==> src/rtl/led_matrix_scan_pkg.sv <==
// Shared constants and scan state encoding for the LED matrix scan controller.
package led_pkg;
    localparam int MATRIX_ROWS = 16;
    localparam int COL_W       = 16;
    localparam int ROM_ADDR_W  = 6;
    localparam int CHAR_IDX_W  = 2;
    localparam int ROW_IDX_W   = ROM_ADDR_W - CHAR_IDX_W;

    typedef enum logic [1:0] {
        IDLE  = 2'd0,
        BLANK = 2'd1,
        SHOW  = 2'd2
    } scan_state_e;
endpackage

==> src/rtl/led_matrix_scan_if.sv <==
// ROM-side and matrix-side signals of the scan controller, bundled as one port.
interface led_scan_if;
    import led_pkg::*;
    logic                  i_en;
    logic                  i_pause;
    logic [ROM_ADDR_W-1:0] o_addr;
    logic [COL_W-1:0]      i_row;
    logic [MATRIX_ROWS-1:0] o_row_sel;
    logic [COL_W-1:0]      o_col;
    logic [CHAR_IDX_W-1:0] o_char_idx;
    logic                  o_frame_tick;

    modport master (
        input  i_en, i_pause, i_row,
        output o_addr, o_row_sel, o_col, o_char_idx, o_frame_tick
    );
    modport slave (
        output i_en, i_pause, i_row,
        input  o_addr, o_row_sel, o_col, o_char_idx, o_frame_tick
    );
endinterface

==> src/rtl/led_matrix_scan_ticker.sv <==
// Phase counter: counts while running and strobes o_done on the terminal count.
module scan_ticker #(
    parameter int W = 2
) (
    input  logic         i_clk,
    input  logic         i_rst_n,
    input  logic         i_clr,
    input  logic         i_run,
    input  logic [W-1:0] i_last,
    output logic         o_done
);
    logic [W-1:0] r_cnt;

    assign o_done = i_run && (r_cnt == i_last);

    always_ff @(posedge i_clk or negedge i_rst_n) begin
        if (!i_rst_n)
            r_cnt <= '0;
        else if (i_clr || o_done)
            r_cnt <= '0;
        else if (i_run)
            r_cnt <= r_cnt + 1'b1;
    end
endmodule

==> src/rtl/led_matrix_scan.sv <==
// Row-at-a-time LED matrix scanner: blank gap, lit row, frame and glyph sequencing.
module led_matrix_scan
    import led_pkg::*;
#(
    parameter int BLANK_CYCLES    = 2,
    parameter int ROW_CYCLES      = 4,
    parameter int FRAMES_PER_CHAR = 2,
    parameter int CHAR_COUNT      = 4
) (
    input  logic       i_clk,
    input  logic       i_rst_n,
    led_scan_if.master bus
);
    localparam int PH_MAX = (BLANK_CYCLES > ROW_CYCLES) ? BLANK_CYCLES : ROW_CYCLES;
    localparam int CW     = (PH_MAX > 1) ? $clog2(PH_MAX) : 1;
    localparam int FW     = (FRAMES_PER_CHAR > 1) ? $clog2(FRAMES_PER_CHAR) : 1;

    scan_state_e            r_state;
    logic [ROW_IDX_W-1:0]   r_row;
    logic [FW-1:0]          r_frame;
    logic [CHAR_IDX_W-1:0]  r_char;
    logic [ROM_ADDR_W-1:0]  r_addr;
    logic [MATRIX_ROWS-1:0] r_row_sel;
    logic [COL_W-1:0]       r_col;
    logic                   r_tick;

    logic                   w_run, w_clr, w_done;
    logic [CW-1:0]          w_last;
    logic                   w_frame_end, w_frame_last, w_char_adv;
    logic [CHAR_IDX_W-1:0]  w_char_nxt;

    // Disable clears the phase counter so a re-enable always starts a clean row.
    assign w_run  = bus.i_en && (r_state != IDLE);
    assign w_clr  = !bus.i_en || (r_state == IDLE);
    assign w_last = (r_state == SHOW) ? CW'(ROW_CYCLES - 1) : CW'(BLANK_CYCLES - 1);

    scan_ticker #(.W(CW)) u_ticker (
        .i_clk   (i_clk),
        .i_rst_n (i_rst_n),
        .i_clr   (w_clr),
        .i_run   (w_run),
        .i_last  (w_last),
        .o_done  (w_done)
    );

    assign w_frame_end  = (r_state == SHOW) && w_done && (r_row == ROW_IDX_W'(MATRIX_ROWS - 1));
    assign w_frame_last = (r_frame == FW'(FRAMES_PER_CHAR - 1));
    assign w_char_adv   = w_frame_end && w_frame_last && !bus.i_pause;
    assign w_char_nxt   = !w_char_adv ? r_char :
                          (r_char == CHAR_IDX_W'(CHAR_COUNT - 1)) ? '0 : r_char + 1'b1;

    always_ff @(posedge i_clk or negedge i_rst_n) begin
        if (!i_rst_n) begin
            r_state   <= IDLE;
            r_row     <= '0;
            r_frame   <= '0;
            r_char    <= '0;
            r_addr    <= '0;
            r_row_sel <= '0;
            r_col     <= '0;
            r_tick    <= 1'b0;
        end else if (!bus.i_en) begin
            r_state   <= IDLE;
            r_row     <= '0;
            r_frame   <= '0;
            r_addr    <= {r_char, {ROW_IDX_W{1'b0}}};
            r_row_sel <= '0;
            r_col     <= '0;
            r_tick    <= 1'b0;
        end else begin
            r_tick <= 1'b0;
            case (r_state)
                IDLE: begin
                    r_row_sel <= '0;
                    r_col     <= '0;
                    r_state   <= BLANK;
                end
                BLANK: begin
                    r_row_sel <= '0;
                    r_col     <= '0;
                    if (w_done) begin
                        r_col     <= bus.i_row;
                        r_row_sel <= {{(MATRIX_ROWS-1){1'b0}}, 1'b1} << r_row;
                        r_state   <= SHOW;
                    end
                end
                SHOW: begin
                    if (w_done) begin
                        r_row_sel <= '0;
                        r_col     <= '0;
                        r_row     <= r_row + 1'b1;
                        r_char    <= w_char_nxt;
                        r_addr    <= {w_char_nxt, r_row + 1'b1};
                        r_state   <= BLANK;
                        if (w_frame_end) begin
                            r_tick <= 1'b1;
                            // A paused last frame holds its count so the advance fires later.
                            if (!w_frame_last)
                                r_frame <= r_frame + 1'b1;
                            else if (!bus.i_pause)
                                r_frame <= '0;
                        end
                    end
                end
                default: r_state <= IDLE;
            endcase
        end
    end

    assign bus.o_addr       = r_addr;
    assign bus.o_row_sel    = r_row_sel;
    assign bus.o_col        = r_col;
    assign bus.o_char_idx   = r_char;
    assign bus.o_frame_tick = r_tick;
endmodule

==> src/flat_wrapper.sv <==
// flat-port wrapper written by rule: the top's interface ports become plain ports
module led_matrix_scan_flat import led_pkg::*;
#(
    parameter int BLANK_CYCLES    = 2,
    parameter int ROW_CYCLES      = 4,
    parameter int FRAMES_PER_CHAR = 2,
    parameter int CHAR_COUNT      = 4
)
  (i_clk, i_rst_n, bus_i_en, bus_i_pause, bus_i_row, bus_o_addr, bus_o_row_sel, bus_o_col, bus_o_char_idx, bus_o_frame_tick);
  led_scan_if bus_i ();
  input  logic i_clk;
  input  logic i_rst_n;
  input wire logic [$bits(bus_i.i_en)-1:0] bus_i_en;
  input wire logic [$bits(bus_i.i_pause)-1:0] bus_i_pause;
  input wire logic [$bits(bus_i.i_row)-1:0] bus_i_row;
  output wire logic [$bits(bus_i.o_addr)-1:0] bus_o_addr;
  output wire logic [$bits(bus_i.o_row_sel)-1:0] bus_o_row_sel;
  output wire logic [$bits(bus_i.o_col)-1:0] bus_o_col;
  output wire logic [$bits(bus_i.o_char_idx)-1:0] bus_o_char_idx;
  output wire logic [$bits(bus_i.o_frame_tick)-1:0] bus_o_frame_tick;
  assign bus_i.i_en = bus_i_en;
  assign bus_i.i_pause = bus_i_pause;
  assign bus_i.i_row = bus_i_row;
  assign bus_o_addr = bus_i.o_addr;
  assign bus_o_row_sel = bus_i.o_row_sel;
  assign bus_o_col = bus_i.o_col;
  assign bus_o_char_idx = bus_i.o_char_idx;
  assign bus_o_frame_tick = bus_i.o_frame_tick;
  led_matrix_scan #(.BLANK_CYCLES(BLANK_CYCLES), .ROW_CYCLES(ROW_CYCLES), .FRAMES_PER_CHAR(FRAMES_PER_CHAR), .CHAR_COUNT(CHAR_COUNT)) u_core (.i_clk(i_clk), .i_rst_n(i_rst_n), .bus(bus_i));
endmodule
==> config.mk <==
export PLATFORM = ihp-sg13g2
export DESIGN_NAME = led_matrix_scan_flat
export DESIGN_NICKNAME = d
export VERILOG_FILES = /design/src/rtl/led_matrix_scan_pkg.sv /design/src/rtl/led_matrix_scan_if.sv /design/src/rtl/led_matrix_scan_ticker.sv /design/src/rtl/led_matrix_scan.sv /design/src/flat_wrapper.sv
export SDC_FILE = /design/constraint.sdc
export NUM_CORES = 1
export LEC_CHECK = 0
export BUFFER_PORTS_ARGS = -buffer_cell sg13g2_buf_2
export CAP_MARGIN = 20
export CORE_MARGIN = 17
export CORE_UTILIZATION = 49
export CTS_BUF_LIST = sg13g2_buf_8
export DETAILED_ROUTE_END_ITERATION = 8
export PLACE_DENSITY = 0.79
export RECOVER_POWER = 100
export SYNTH_ARGS = -nofsm -noshare
export SYNTH_HDL_FRONTEND = slang
export SYNTH_HIERARCHICAL = 1
export SYNTH_SLANG_ARGS = --single-unit
==> constraint.sdc <==
create_clock -name i_clk -period 1.81 [get_ports i_clk]
set_clock_uncertainty 0.05 [all_clocks]
set_input_delay 0 -clock i_clk [delete_from_list [all_inputs] [get_ports i_clk]]
set_output_delay 0 -clock i_clk [all_outputs]
set_load 0.02 [all_outputs]
# [Word level (Yosys, flattened, before mapping)]
# Cells that the tools add are included.
[word_totals] elab_cells=75 mem_bits_ro=0 output_inout_bits=41 n_memories=0 latch_bits=0 regBits=50 mem_bits_rw=0 in_bits=20
[classes] n_shift=1 mul=0 reduce_logical=18 order_cmp=0 addsub=4 div=0 muxes=32 n_bitwise=0 n_eq_ne=11
[op_table] operator="16-bit one-hot mux with 3 select lines" count=2
[op_table] operator="16-bit two-way mux" count=5
[op_table] operator="6-bit two-way mux" count=3
[op_table] operator="2-bit two-way mux" count=8
[op_table] operator="1-bit by 4-bit left shift with 16-bit output (first input constant)" count=1
[op_table] operator="4-bit two-way mux" count=3
[op_table] operator="1-bit two-way mux" count=10
[op_table] operator="1-bit logical AND" count=6
[op_table] operator="2-bit by 1-bit != test with 1-bit output (second input constant)" count=3
[op_table] operator="3-bit != test (second input constant)" count=2
[op_table] operator="2-bit one-hot mux with 3 select lines" count=1
[op_table] operator="2-bit AND reduction" count=3
[op_table] operator="3-bit AND reduction" count=2
[op_table] operator="2-bit by 1-bit adder with 2-bit output (second input constant)" count=2
[op_table] operator="4-bit by 1-bit adder with 4-bit output (second input constant)" count=1
[op_table] operator="2-bit == test (second input constant)" count=2
[op_table] operator="4-bit == test (second input constant)" count=1
[op_table] operator="4-bit by 1-bit != test with 1-bit output (second input constant)" count=1
[op_table] operator="2-bit nonzero test" count=2
[op_table] operator="2-bit by 1-bit == test with 1-bit output (second input constant)" count=1
[op_table] operator="2-bit == test" count=1
[op_table] operator="1-bit zero test" count=2
[op_table] operator="2-bit zero test" count=1
[op_table] operator="1-bit logical OR" count=2
[op_table] operator="1-bit adder (second input constant)" count=1

# [Logic depth before layout (Yosys ltp)]
# Gate-level depths: netlist (run 1).
[depth] word_depth=12 depth_mapped=9 depth_no_buf=7

# [Cells and area by module]
# The synthesis (run 1) kept the hierarchy.
[by_module_without_submodules] module="led_matrix_scan" area_each_um2=3346.7 instances=1 cells_per_inst=178 seq_area_each_um2=2155.5
[by_module_without_submodules] module="scan_ticker" area_each_um2=244.9 instances=1 cells_per_inst=16 seq_area_each_um2=98.0

# [Least setup slack after synthesis (run 1)]
# OpenSTA, ideal clock, no wires.
[synth_timing] path_type="reg2reg" from="reg u_core.r_state[1]" to="reg u_core.r_char[0], in the netlist u_core/bus.o_char_idx[0]" path_buffers=1 setup_ns=0.125 arrival_ns=1.313 synth_period_minus_slack_ns=1.488 t_required_ns=1.635 path_slack_ns=0.322 stages_incl_launch_ff=9 path_cell_list="dfrbpq_1 nor2b_1 xnor2_1 and3_1 nand3b_1 buf_4 nor4_2 nand2_2 xnor2_1"
[synth_between] elab_chain_len=9 word_cells_on_any_way=12 classes_between="2 x eq/ne; 2 x mux; 8 x reduce/logical"
[synth_lines] item="start, declared" line_no="led_matrix_scan.sv:18" source="scan_state_e r_state;"
[synth_lines] item="start signal, assigned" line_no="led_matrix_scan.sv:54" source="r_state <= IDLE;"
[synth_lines] item="start signal, assigned" line_no="led_matrix_scan.sv:63" source="r_state <= IDLE;"
[synth_lines] item="start signal, assigned" line_no="led_matrix_scan.sv:76" source="r_state <= BLANK;"
[synth_lines] item="2-bit == test (*)" line_no="led_matrix_scan.sv:35" source="assign w_last = (r_state == SHOW) ? CW'(ROW_CYCLES - 1) : CW'(BLANK_CYCLES - 1);"
[synth_lines] item="2-bit two-way mux (*)" line_no="led_matrix_scan.sv:35"
[synth_lines] item="via u_core.w_last[1]" line_no="led_matrix_scan.sv:28" source="logic [CW-1:0] w_last;"
[synth_lines] item="2-bit == test (*)" line_no="led_matrix_scan_ticker.sv:14" source="assign o_done = i_run && (r_cnt == i_last);"
[synth_lines] item="1-bit logical AND (*)" line_no="led_matrix_scan_ticker.sv:14"
[synth_lines] item="via u_core.w_done" line_no="led_matrix_scan.sv:27" source="logic w_run, w_clr, w_done;"
[synth_lines] item="1-bit logical AND (2 in a row)" line_no="led_matrix_scan.sv:46" source="assign w_frame_end = (r_state == SHOW) && w_done && (r_row == ROW_IDX_W'(MATRIX_ROWS - 1));"
[synth_lines] item="1-bit logical AND (2 in a row)" line_no="led_matrix_scan.sv:48" source="assign w_char_adv = w_frame_end && w_frame_last && !bus.i_pause;"
[synth_lines] item="2-bit two-way mux" line_no="led_matrix_scan.sv:49" source="assign w_char_nxt = !w_char_adv ? r_char :"
[synth_lines] item="end signal, assigned" line_no="led_matrix_scan.sv:92" source="r_char <= w_char_nxt;"
[synth_lines] item="end, declared" line_no="led_matrix_scan.sv:21" source="logic [CHAR_IDX_W-1:0] r_char;"
# The timed path passes the listed nets; every way through them passes the cells marked *.
# A chain may end at the register's enable or synchronous reset.

# [Worst setup path after layout (run 1)]
[layout_timing] from="reg u_core.r_state[1]" to="reg u_core.r_row_sel[14], in the netlist u_core/bus.o_row_sel[14]"
[layout_between] elab_chain_len=7 word_cells_on_any_way=14 classes_between="5 x eq/ne; 4 x mux; 5 x reduce/logical"
[layout_lines] item="2-bit == test (*)" line_no="led_matrix_scan.sv:35"
[layout_lines] item="2-bit two-way mux (*)" line_no="led_matrix_scan.sv:35"
[layout_lines] item="via u_core.w_last[1]" line_no="led_matrix_scan.sv:28"
[layout_lines] item="2-bit == test (*)" line_no="led_matrix_scan_ticker.sv:14"
[layout_lines] item="1-bit logical AND (*)" line_no="led_matrix_scan_ticker.sv:14"
[layout_lines] item="via u_core.w_done" line_no="led_matrix_scan.sv:27"
[layout_lines] item="16-bit two-way mux" line_no="led_matrix_scan.sv:81" source="if (w_done) begin"
[layout_lines] item="16-bit one-hot mux with 3 select lines" line_no="led_matrix_scan.sv:72" source="case (r_state)"
[layout_lines] item="16-bit two-way mux" line_no="led_matrix_scan.sv:62" source="end else if (!bus.i_en) begin"
[layout_lines] item="end signal, assigned" line_no="led_matrix_scan.sv:83" source="r_row_sel <= {{(MATRIX_ROWS-1){1'b0}}, 1'b1} << r_row;"
[layout_lines] item="end, declared" line_no="led_matrix_scan.sv:23" source="logic [MATRIX_ROWS-1:0] r_row_sel;"
# Marked as above.

==> flow_summary.ini, run 1 <==
[global_route]
grt_overflow_total = 0
grt_pass1_vias = 1770
grt_antenna_before_repair = 0
grt_start_max_net_pins = 9
track_usage_pct = 7.48
grt_first_pass_wirelength_um = 11700

[timing]
min_period_ns = 1.63
relSlewSlack_pct = 87.0
whs_ns = 0.0288
fin_tns_setup_ns = 0
drv_fanout = 0
worst-slew-pin-transition_ns = 0.325
rsz0062_at_grt = no
finalCritPeriodShare_pct = 90.0
maxSlewViolCount = 0
setup_viol = 0
finalHoldViolCount = 0
max_freq_ghz = 0.614

[setup_path]
critPathTopFamily = simple AND/OR/NAND/NOR gates
worstPathArrival_ns = 1.62
crit_required_ns = 1.80
critPathKind = flip-flop to flip-flop
rr_startpoint = u_core/r_state[1]
slowest_delay_ns = 0.25
cpMaxStageDelayCell = dfrbpq_1
crit_buf_inv = 0
crit_path_max_fanout = 8
crit_chain = nor2b_1 -> xnor2_1 -> and3_1 -> nand2_2 -> nor2_2 -> nand3_1 -> o21ai_1
critPathCaptureType = flip-flop
startpoint_type = flip-flop
crit_start = u_core/r_state[1]

[cts]
cts_tree = done
root_buffer = buf_8
clk_latency_ns = 0.17
htree_num_levels = 3
cts_buffers = 9
numClockSinks = 46
clk_path_buf_depth = 2
path_clk_slew_ns = 0.03

[floorplanning]
die_x_um = 120
coreArea_um2 = 7070
fp.dieH_um = 120
row_count = 22
die_area_um2 = 14300
io_pins = 61
start_util_pct = 50.8
nWellTaps = 0

[power]
p_clk_share_pct = 29.1
p_leak_nw = 174
powerDensity_nw_per_um2 = 447
switchingPower_uw = 291
pwr-share-comb_pct = 4.4
intPower_mw = 1.80
p_seq_share_pct = 66.5
peakVddDrop_mv = 3.81
switching_share_pct = 13.9

[synthesis]
ys_top_cells_by_count = dfrbpq_1, inv_1, a22oi_1
yosysSeqAreaShare_pct = 62.7
synth_cells = 194
ys_warn_count = 5
ys_seq_elements = 46
yosys.area.top_type = dfrbpq_1
synth_top_area_share_pct = 62.7
synth_area_um2 = 3590
synth.area.top_cells = dfrbpq_1, a22oi_1, inv_1
synth_area_per_cell_um2 = 18.5
synth.most_common_cell = dfrbpq_1
ys_types = 29
synth_ff_type = dfrbpq_1

[routing]
vias_per_cell = 5.53
routedWlPerCell_um = 24.9
wl_metal3_um = 3200
first_iter_violations = 73
drc = 0
ant_nets = 0
num_vias = 1654
first_pass_iters = 4
wl_metal4_um = 143
drt_wl_total_um = 7440
drt-metal2-wl_um = 4100

[placement]
dpl.hpwl_um = 5360
routabilityCongestion = 0.474
numPortBuffers = 60

[finish]
antenna_cells = 0
fillCellCount = 358
area_growth_pct = 30.5
drive_above_1_share_pct = 11.0
nets = 319

[min_path]
min_from = bus_i_pause
hp-class = input pin to flip-flop

[run]
maxCapViolCount = 0

[status]
status = finished clean
-- power by group through the flow --
stage          registers (mW)  logic (mW)  clock network, mW
2_1_floorplan            1.41      0.0242                  0
3_3_place_gp             1.40      0.0673                  0
3_5_place_dp             1.40      0.0689                  0
4_1_cts                  1.39      0.0924              0.621
5_1_grt                  1.39       0.101              0.662
6_report                 1.39      0.0930              0.609
-- worst paths after layout --
kind                                            end  slack [ns]  cells after the start
max                        u_core/bus.o_row_sel[14]        0.18                      7
min                        u_core/bus.o_char_idx[0]        0.03                      4
max reg2reg                u_core/bus.o_row_sel[14]        0.18                      7
min reg2reg                u_core/bus.o_row_sel[11]        0.23                      2
max in group asynchronous   u_core/bus.o_row_sel[8]        0.77                      4
min in group asynchronous  u_core/u_ticker/r_cnt[0]        0.42                      2
-- state kept, by name, summed over array words and instances (netlist names) --
register	count
u_core/u_ticker/r_cnt	2
u_core/r_row	3
u_core/bus.o_row_sel	16
u_core/bus.o_addr	3
u_core/r_state	2
u_core/bus.o_char_idx	2
u_core/bus.o_frame_tick	1
u_core/bus.o_col	16
u_core/r_frame	1
-- per-layer routing --
layer | share of wire (%) | GRT usage, %
Metal5 | 0 | 0
Metal4 | 1.9 | 0
Metal3 | 43 | 11.3
Metal2 | 55 | 19.6
-- layout by cell type (no fill, tap or decap) --
| master | instances |
|---|---|
| a21o_1 | 3 |
| a21oi_1 | 2 |
| a221oi_1 | 1 |
| a22oi_1 | 22 |
| and2_1 | 2 |
| and3_1 | 2 |
| buf_1 | 62 |
| buf_2 | 18 |
| buf_8 | 9 |
| dfrbpq_1 | 46 |
| dlygate4sd3_1 | 18 |
| inv_1 | 34 |
| nand2_1 | 15 |
| nand2_2 | 2 |
| nand2b_1 | 9 |
| nand3_1 | 4 |
| nand3b_1 | 4 |
| nand4_1 | 1 |
| nor2_1 | 8 |
| nor2_2 | 1 |
| nor2b_1 | 2 |
| nor3_1 | 3 |
| nor3_2 | 1 |
| nor4_2 | 2 |
| o21ai_1 | 16 |
| or2_1 | 1 |
| tiehi | 3 |
| xnor2_1 | 6 |
| xor2_1 | 2 |
-- logic make-up after synthesis --
kind of cell              synth area share [%]
and+or+nand+nor                           14.6
DFF                                       62.7
AOI/OAI and AO/OA                         12.7
buffers and inverters                     6.52
xor gates and xnor gates                  3.23
other                                    0.202
-- cell type report --
class	count	area (um2)	area share, %
Clock inverter	2	10.9	0.232
Tie cell	3	21.8	0.464
Timing Repair Buffer	98	907	19.3
Inverter	32	174	3.72
Clock buffer	9	212	4.53
Sequential cell	46	2250	48.1
Multi-Input combinational cell	109	1110	23.6
-- through the flow --
| step | instances | power (mW) | util (%) | area (um2) | setup slack [ns] |
|---|---|---|---|---|---|
| finish | 299 | 2.09 | 66.4 | 4690 | 0.181 |
| global route | 299 | 2.15 | 66.4 | 4690 | 0.0114 |
| CTS | 298 | 2.10 | 67.2 | 4750 | 0.129 |
| detailed placement | 269 | 1.47 | 59.9 | 4230 | 0.125 |
| global placement | 269 | 1.47 | 59.9 | 4230 | 0.223 |
| floorplan | 196 | 1.43 | - | 3610 | 0.322 |
-- worst reg2reg max path, stage by stage, from the launching register on --
cell	delay [ns]
dfrbpq_1	0.25
nor2b_1	0.20
xnor2_1	0.14
and3_1	0.22
nand2_2	0.11
nor2_2	0.15
nand3_1	0.23
o21ai_1	0.14
-- timing repair --
item / CTS / global route
resized for setup: 0 / 1
hold buffers: 18 / 0
endpoints found under the hold margin: 21 / 0
endpoints found under the setup margin: 0 / 4
setup buffers: 0 / 1
(Power assumes the default switching activity.)
==> run 2, diff against run 1 <==
Settings changed: RECOVER_POWER 100 to 50.
==> run 2 against run 1 <==
Effect of this change: non-clock buffer count did not move; sequential cell count did not move; first-iteration DRC count did not move; design area rose by 0.15%; critical path depth did not move; core utilization rose by 0.10 points; clock power barely moved; sequential power barely moved; critical endpoint unchanged; largest cell class unchanged; largest power group unchanged.
==> flow_summary.ini, run 2 (synthesized netlist as in run 1, its figures left out) <==
[min_path]
hp-class = input pin to flip-flop
holdPathStages = 4
hold_end = u_core/bus.o_char_idx[0]
min_from = bus_i_pause

[setup_path]
worstPathArrival_ns = 1.62
critPathCaptureType = flip-flop
crit_required_ns = 1.80
r2r_cells = 7
rrSetupSlack_ns = 0.18
crit_path_max_fanout = 8
r2r_end = u_core/bus.o_row_sel[14]
critPathKind = flip-flop to flip-flop
startpoint_type = flip-flop
rr_startpoint = u_core/r_state[1]

[power]
intPower_mw = 1.80
p_clk_share_pct = 29.1
switching_share_pct = 13.9
p_seq_share_pct = 66.5
peakVddDrop_mv = 3.88
p_leak_nw = 174
pwr-share-comb_pct = 4.4
switchingPower_uw = 291
powerDensity_nw_per_um2 = 446

[routing]
num_vias = 1654
vias_per_cell = 5.53
routedWlPerCell_um = 24.9
ant_nets = 0
first_pass_iters = 4
drc = 0
first_iter_violations = 73
drt_wl_total_um = 7440

[status]
status = finished clean

[cts]
clk_path_buf_depth = 2
cts_buffers = 9
htree_num_levels = 3
clk_latency_ns = 0.17
numClockSinks = 46
cts_tree = done
root_buffer = buf_8
path_clk_slew_ns = 0.03

[run]
maxCapViolCount = 0

[timing]
finalCritPeriodShare_pct = 90.1
max_freq_ghz = 0.613
relSlewSlack_pct = 87.0
setup_viol = 0
rsz0062_at_grt = no
drv_fanout = 0
worst-slew-pin-transition_ns = 0.325
whs_ns = 0.0283
finalHoldViolCount = 0
min_period_ns = 1.63
worst_slack_ns = 0.179
fin_tns_setup_ns = 0
maxSlewViolCount = 0

[placement]
dpl.hpwl_um = 5360
numPortBuffers = 60
dp_slack_ns = 0.125
routabilityCongestion = 0.474

[finish]
antenna_cells = 0
fillCellCount = 357
fin_util_pct = 66.5
nets = 319
drive_above_1_share_pct = 11.4
mostFrequentLayoutCell = buf_1
area_growth_pct = 30.7
final_cell_mix = buf_1, dfrbpq_1, inv_1

[floorplanning]
die_area_um2 = 14300
start_util_pct = 50.8
die_x_um = 120
nWellTaps = 0
io_pins = 61
coreArea_um2 = 7070
row_count = 22
fp.dieH_um = 120

[global_route]
grt_start_max_net_pins = 9
grt_first_pass_wirelength_um = 11700
grt_pass1_vias = 1770
grt_overflow_total = 0
track_usage_pct = 7.48
grt_antenna_before_repair = 0
## run 2: through the flow
| stage | power (mW) | instance area (um2) | cells |
|---|---|---|---|
| 6_report | 2.09 | 4700 | 299 |
| 3_5_place_dp | 1.47 | 4230 | 269 |
| 3_3_place_gp | 1.47 | 4230 | 269 |
| 5_1_grt | 2.15 | 4700 | 299 |
| 4_1_cts | 2.10 | 4750 | 298 |
| 2_1_floorplan | 1.43 | 3610 | 196 |
## run 2: timing repair
item                                   4_1_cts  5_1_grt
endpoints found under the hold margin       21        0
gates resized for setup                      0        1
hold buffers                                18        0
setup endpoints to repair                    0        4
setup buffers                                0        1
## run 2: how the worst max path moves through the flow
stage | startpoint | to | slack, ns | cells after the start
detailed placement | u_core/r_state[1] | u_core/bus.o_char_idx[0] | 0.13 | 7
global placement | u_core/r_state[1] | u_core/bus.o_addr[4] | 0.22 | 7
CTS | u_core/r_state[1] | u_core/bus.o_addr[4] | 0.13 | 7
finish | u_core/r_state[1] | u_core/bus.o_row_sel[14] | 0.18 | 7
floorplan | u_core/r_state[1] | u_core/bus.o_char_idx[0] | 0.32 | 8
global route | u_core/r_state[1] | u_core/bus.o_row_sel[5] | 0.01 | 7
## run 2: final cells by class
type	instances	area [um2]	area share (%)
clock buffers	9	212	4.52
repair buffers	98	914	19.5
multi-input cells	109	1110	23.6
inverters	32	174	3.71
clock inverters	2	10.9	0.232
flip-flops and latches	46	2250	48.0
tie cells	3	21.8	0.464
## run 2: worst max-delay path: stages (launching register included)
cell and delay [ns]:
dfrbpq_1 0.25, nor2b_1 0.20, xnor2_1 0.14, and3_1 0.22
nand2_2 0.11, nor2_2 0.15, nand3_1 0.23, o21ai_1 0.14
## run 2: metal layers
metal | track usage [%] | routed length, um | vias to the layer above
Metal4 | 0 | 180 | 0
Metal1 | - | - | 897
Metal2 | 19.6 | 4060 | 734
Metal3 | 11.3 | 3200 | 23
Metal5 | 0 | 0 | -
## run 2: power groups by stage
stage | clock network (mW) | registers, mW | logic (mW)
6_report | 0.609 | 1.39 | 0.0931
3_5_place_dp | 0 | 1.40 | 0.0689
3_3_place_gp | 0 | 1.40 | 0.0673
5_1_grt | 0.662 | 1.39 | 0.101
2_1_floorplan | 0 | 1.41 | 0.0242
4_1_cts | 0.621 | 1.39 | 0.0924
==> run 3, diff against run 2 <==
==> constraint.sdc (replaced) <==
create_clock -name i_clk -period 1.81 [get_ports i_clk]
set_clock_uncertainty 0.05 [all_clocks]
set_input_delay 0.362 -clock i_clk [delete_from_list [all_inputs] [get_ports i_clk]]
set_output_delay 0.362 -clock i_clk [all_outputs]
set_load 0.02 [all_outputs]
==> run 3 against run 2 <==
Effect of this change: power down 1.4%; design area down 6.4%; register-to-register slack about the same; critical path type unchanged; critical endpoint is now u_core/bus.o_addr[3].
==> flow_summary.ini, run 3 (synthesized netlist as in run 1, its figures left out) <==
[timing]
maxSlewViolCount = 0
finalCritPeriodShare_pct = 89.9
setup_viol = 0
rsz0062_at_grt = no
relSlewSlack_pct = 87.9
fin_tns_setup_ns = 0
drv_fanout = 0
min_period_ns = 1.63
max_freq_ghz = 0.614
finalHoldViolCount = 0
worst-slew-pin-transition_ns = 0.305

[finish]
area_growth_pct = 22.3
drive_above_1_share_pct = 13.5
fin_util_pct = 62.2
antenna_cells = 0
mostFrequentLayoutCell = buf_1
fin_cells = 281
nets = 301
final_cell_mix = buf_1, dfrbpq_1, inv_1

[floorplanning]
coreArea_um2 = 7070
io_pins = 61
fp.dieH_um = 120
die_x_um = 120
row_count = 22
nWellTaps = 0
start_util_pct = 50.8
die_area_um2 = 14300

[status]
status = finished clean

[setup_path]
crit_required_ns = 1.81
rr_startpoint = u_core/r_state[1]
worstPathArrival_ns = 1.63
critPathKind = flip-flop to flip-flop
critPathCaptureType = flip-flop
crit_path_max_fanout = 8
crit_start = u_core/r_state[1]
startpoint_type = flip-flop

[cts]
path_clk_slew_ns = 0.03
cts_buffers = 9
clk_path_buf_depth = 2
ctsHoldBuffers = 0
htree_num_levels = 3
numClockSinks = 46
post_cts.repair.setup_buffers = 0
cts_tree = done
clk_latency_ns = 0.17
root_buffer = buf_8
cts_resized = 0

[routing]
first_pass_iters = 4
drc = 0
drt-metal2-wl_um = 3290
drt_wl_total_um = 6360
vias_per_cell = 5.67
first_iter_violations = 67
wl_metal4_um = 46
ant_nets = 0
wl_metal3_um = 3020
num_vias = 1594
routedWlPerCell_um = 22.6

[power]
p_leak_nw = 186
peakVddDrop_mv = 2.34
powerDensity_nw_per_um2 = 470
p_total_mw = 2.07

[run]
maxCapViolCount = 0

[global_route]
grt_antenna_before_repair = 0
grt_first_pass_wirelength_um = 10300
grt_pass1_vias = 1687
grt_overflow_total = 0
track_usage_pct = 6.49
grt_start_max_net_pins = 9

[min_path]
hp-class = flip-flop to flip-flop
min_from = u_core/bus.o_row_sel[14]

[placement]
dpl.hpwl_um = 5100
numPortBuffers = 60
routabilityCongestion = 0.474
placedCellCount = 270
## run 3: cell types whose count changed in the layout (fill, tap and decap cells not counted), sizes merged
cell         previous run  this run
dlygate4sd3            18         0
## run 3: routing by layer
metal | GRT usage (%) | share of wire (%) | up-vias
Metal4 | 0 | 0.72 | 0
Metal1 | - | - | 853
Metal3 | 10.5 | 47 | 19
Metal5 | 0 | 0 | -
Metal2 | 16.1 | 52 | 722
## run 3: per-stage QoR
step	instance area (um2)	hold slack [ns]	worst slack (ns)
after floorplan	3610	0.245	0.258
after detailed placement	4240	0.226	0.137
after global placement	4240	0.222	0.195
after CTS	4470	0.234	0.205
final	4390	0.230	0.183
after global routing	4390	0.252	0.0414
## run 3: final timing paths
kind / to / slack (ns) / depth (start not counted)
setup / recovery: u_core/bus.o_addr[3] / 0.18 / 8
hold / removal: u_core/bus.o_row_sel[14] / 0.23 / 2
setup reg to reg: u_core/bus.o_addr[3] / 0.18 / 8
hold reg to reg: u_core/bus.o_row_sel[14] / 0.23 / 2
max in group asynchronous: u_core/bus.o_col[6] / 0.69 / 3
min in group asynchronous: u_core/r_state[0] / 0.48 / 1
## run 3: critical path, cell delays in order (launching register included)
cell and delay [ns]:
dfrbpq_1 0.25, nor2b_1 0.17, xnor2_1 0.13, and3_1 0.22, nand3b_1 0.22, buf_1 0.17, nor3_1 0.14, xnor2_1 0.12
nor2_1 0.04
## run 3: layout make-up
class,count,area [um2]
repair buffers,80,624
inverters,32,174
clock buffers,9,212
multi-input cells,109,1100
clock inverters,2,10.9
tie cells,3,21.8
flip-flops and latches,46,2250
fillers,380,2670
## run 3: power by group
group	switching [mW]	total, mW	internal [mW]
Combinational	0.0398	0.0666	0.0268
Sequential	0.00446	1.39	1.39
Clock	0.239	0.607	0.368
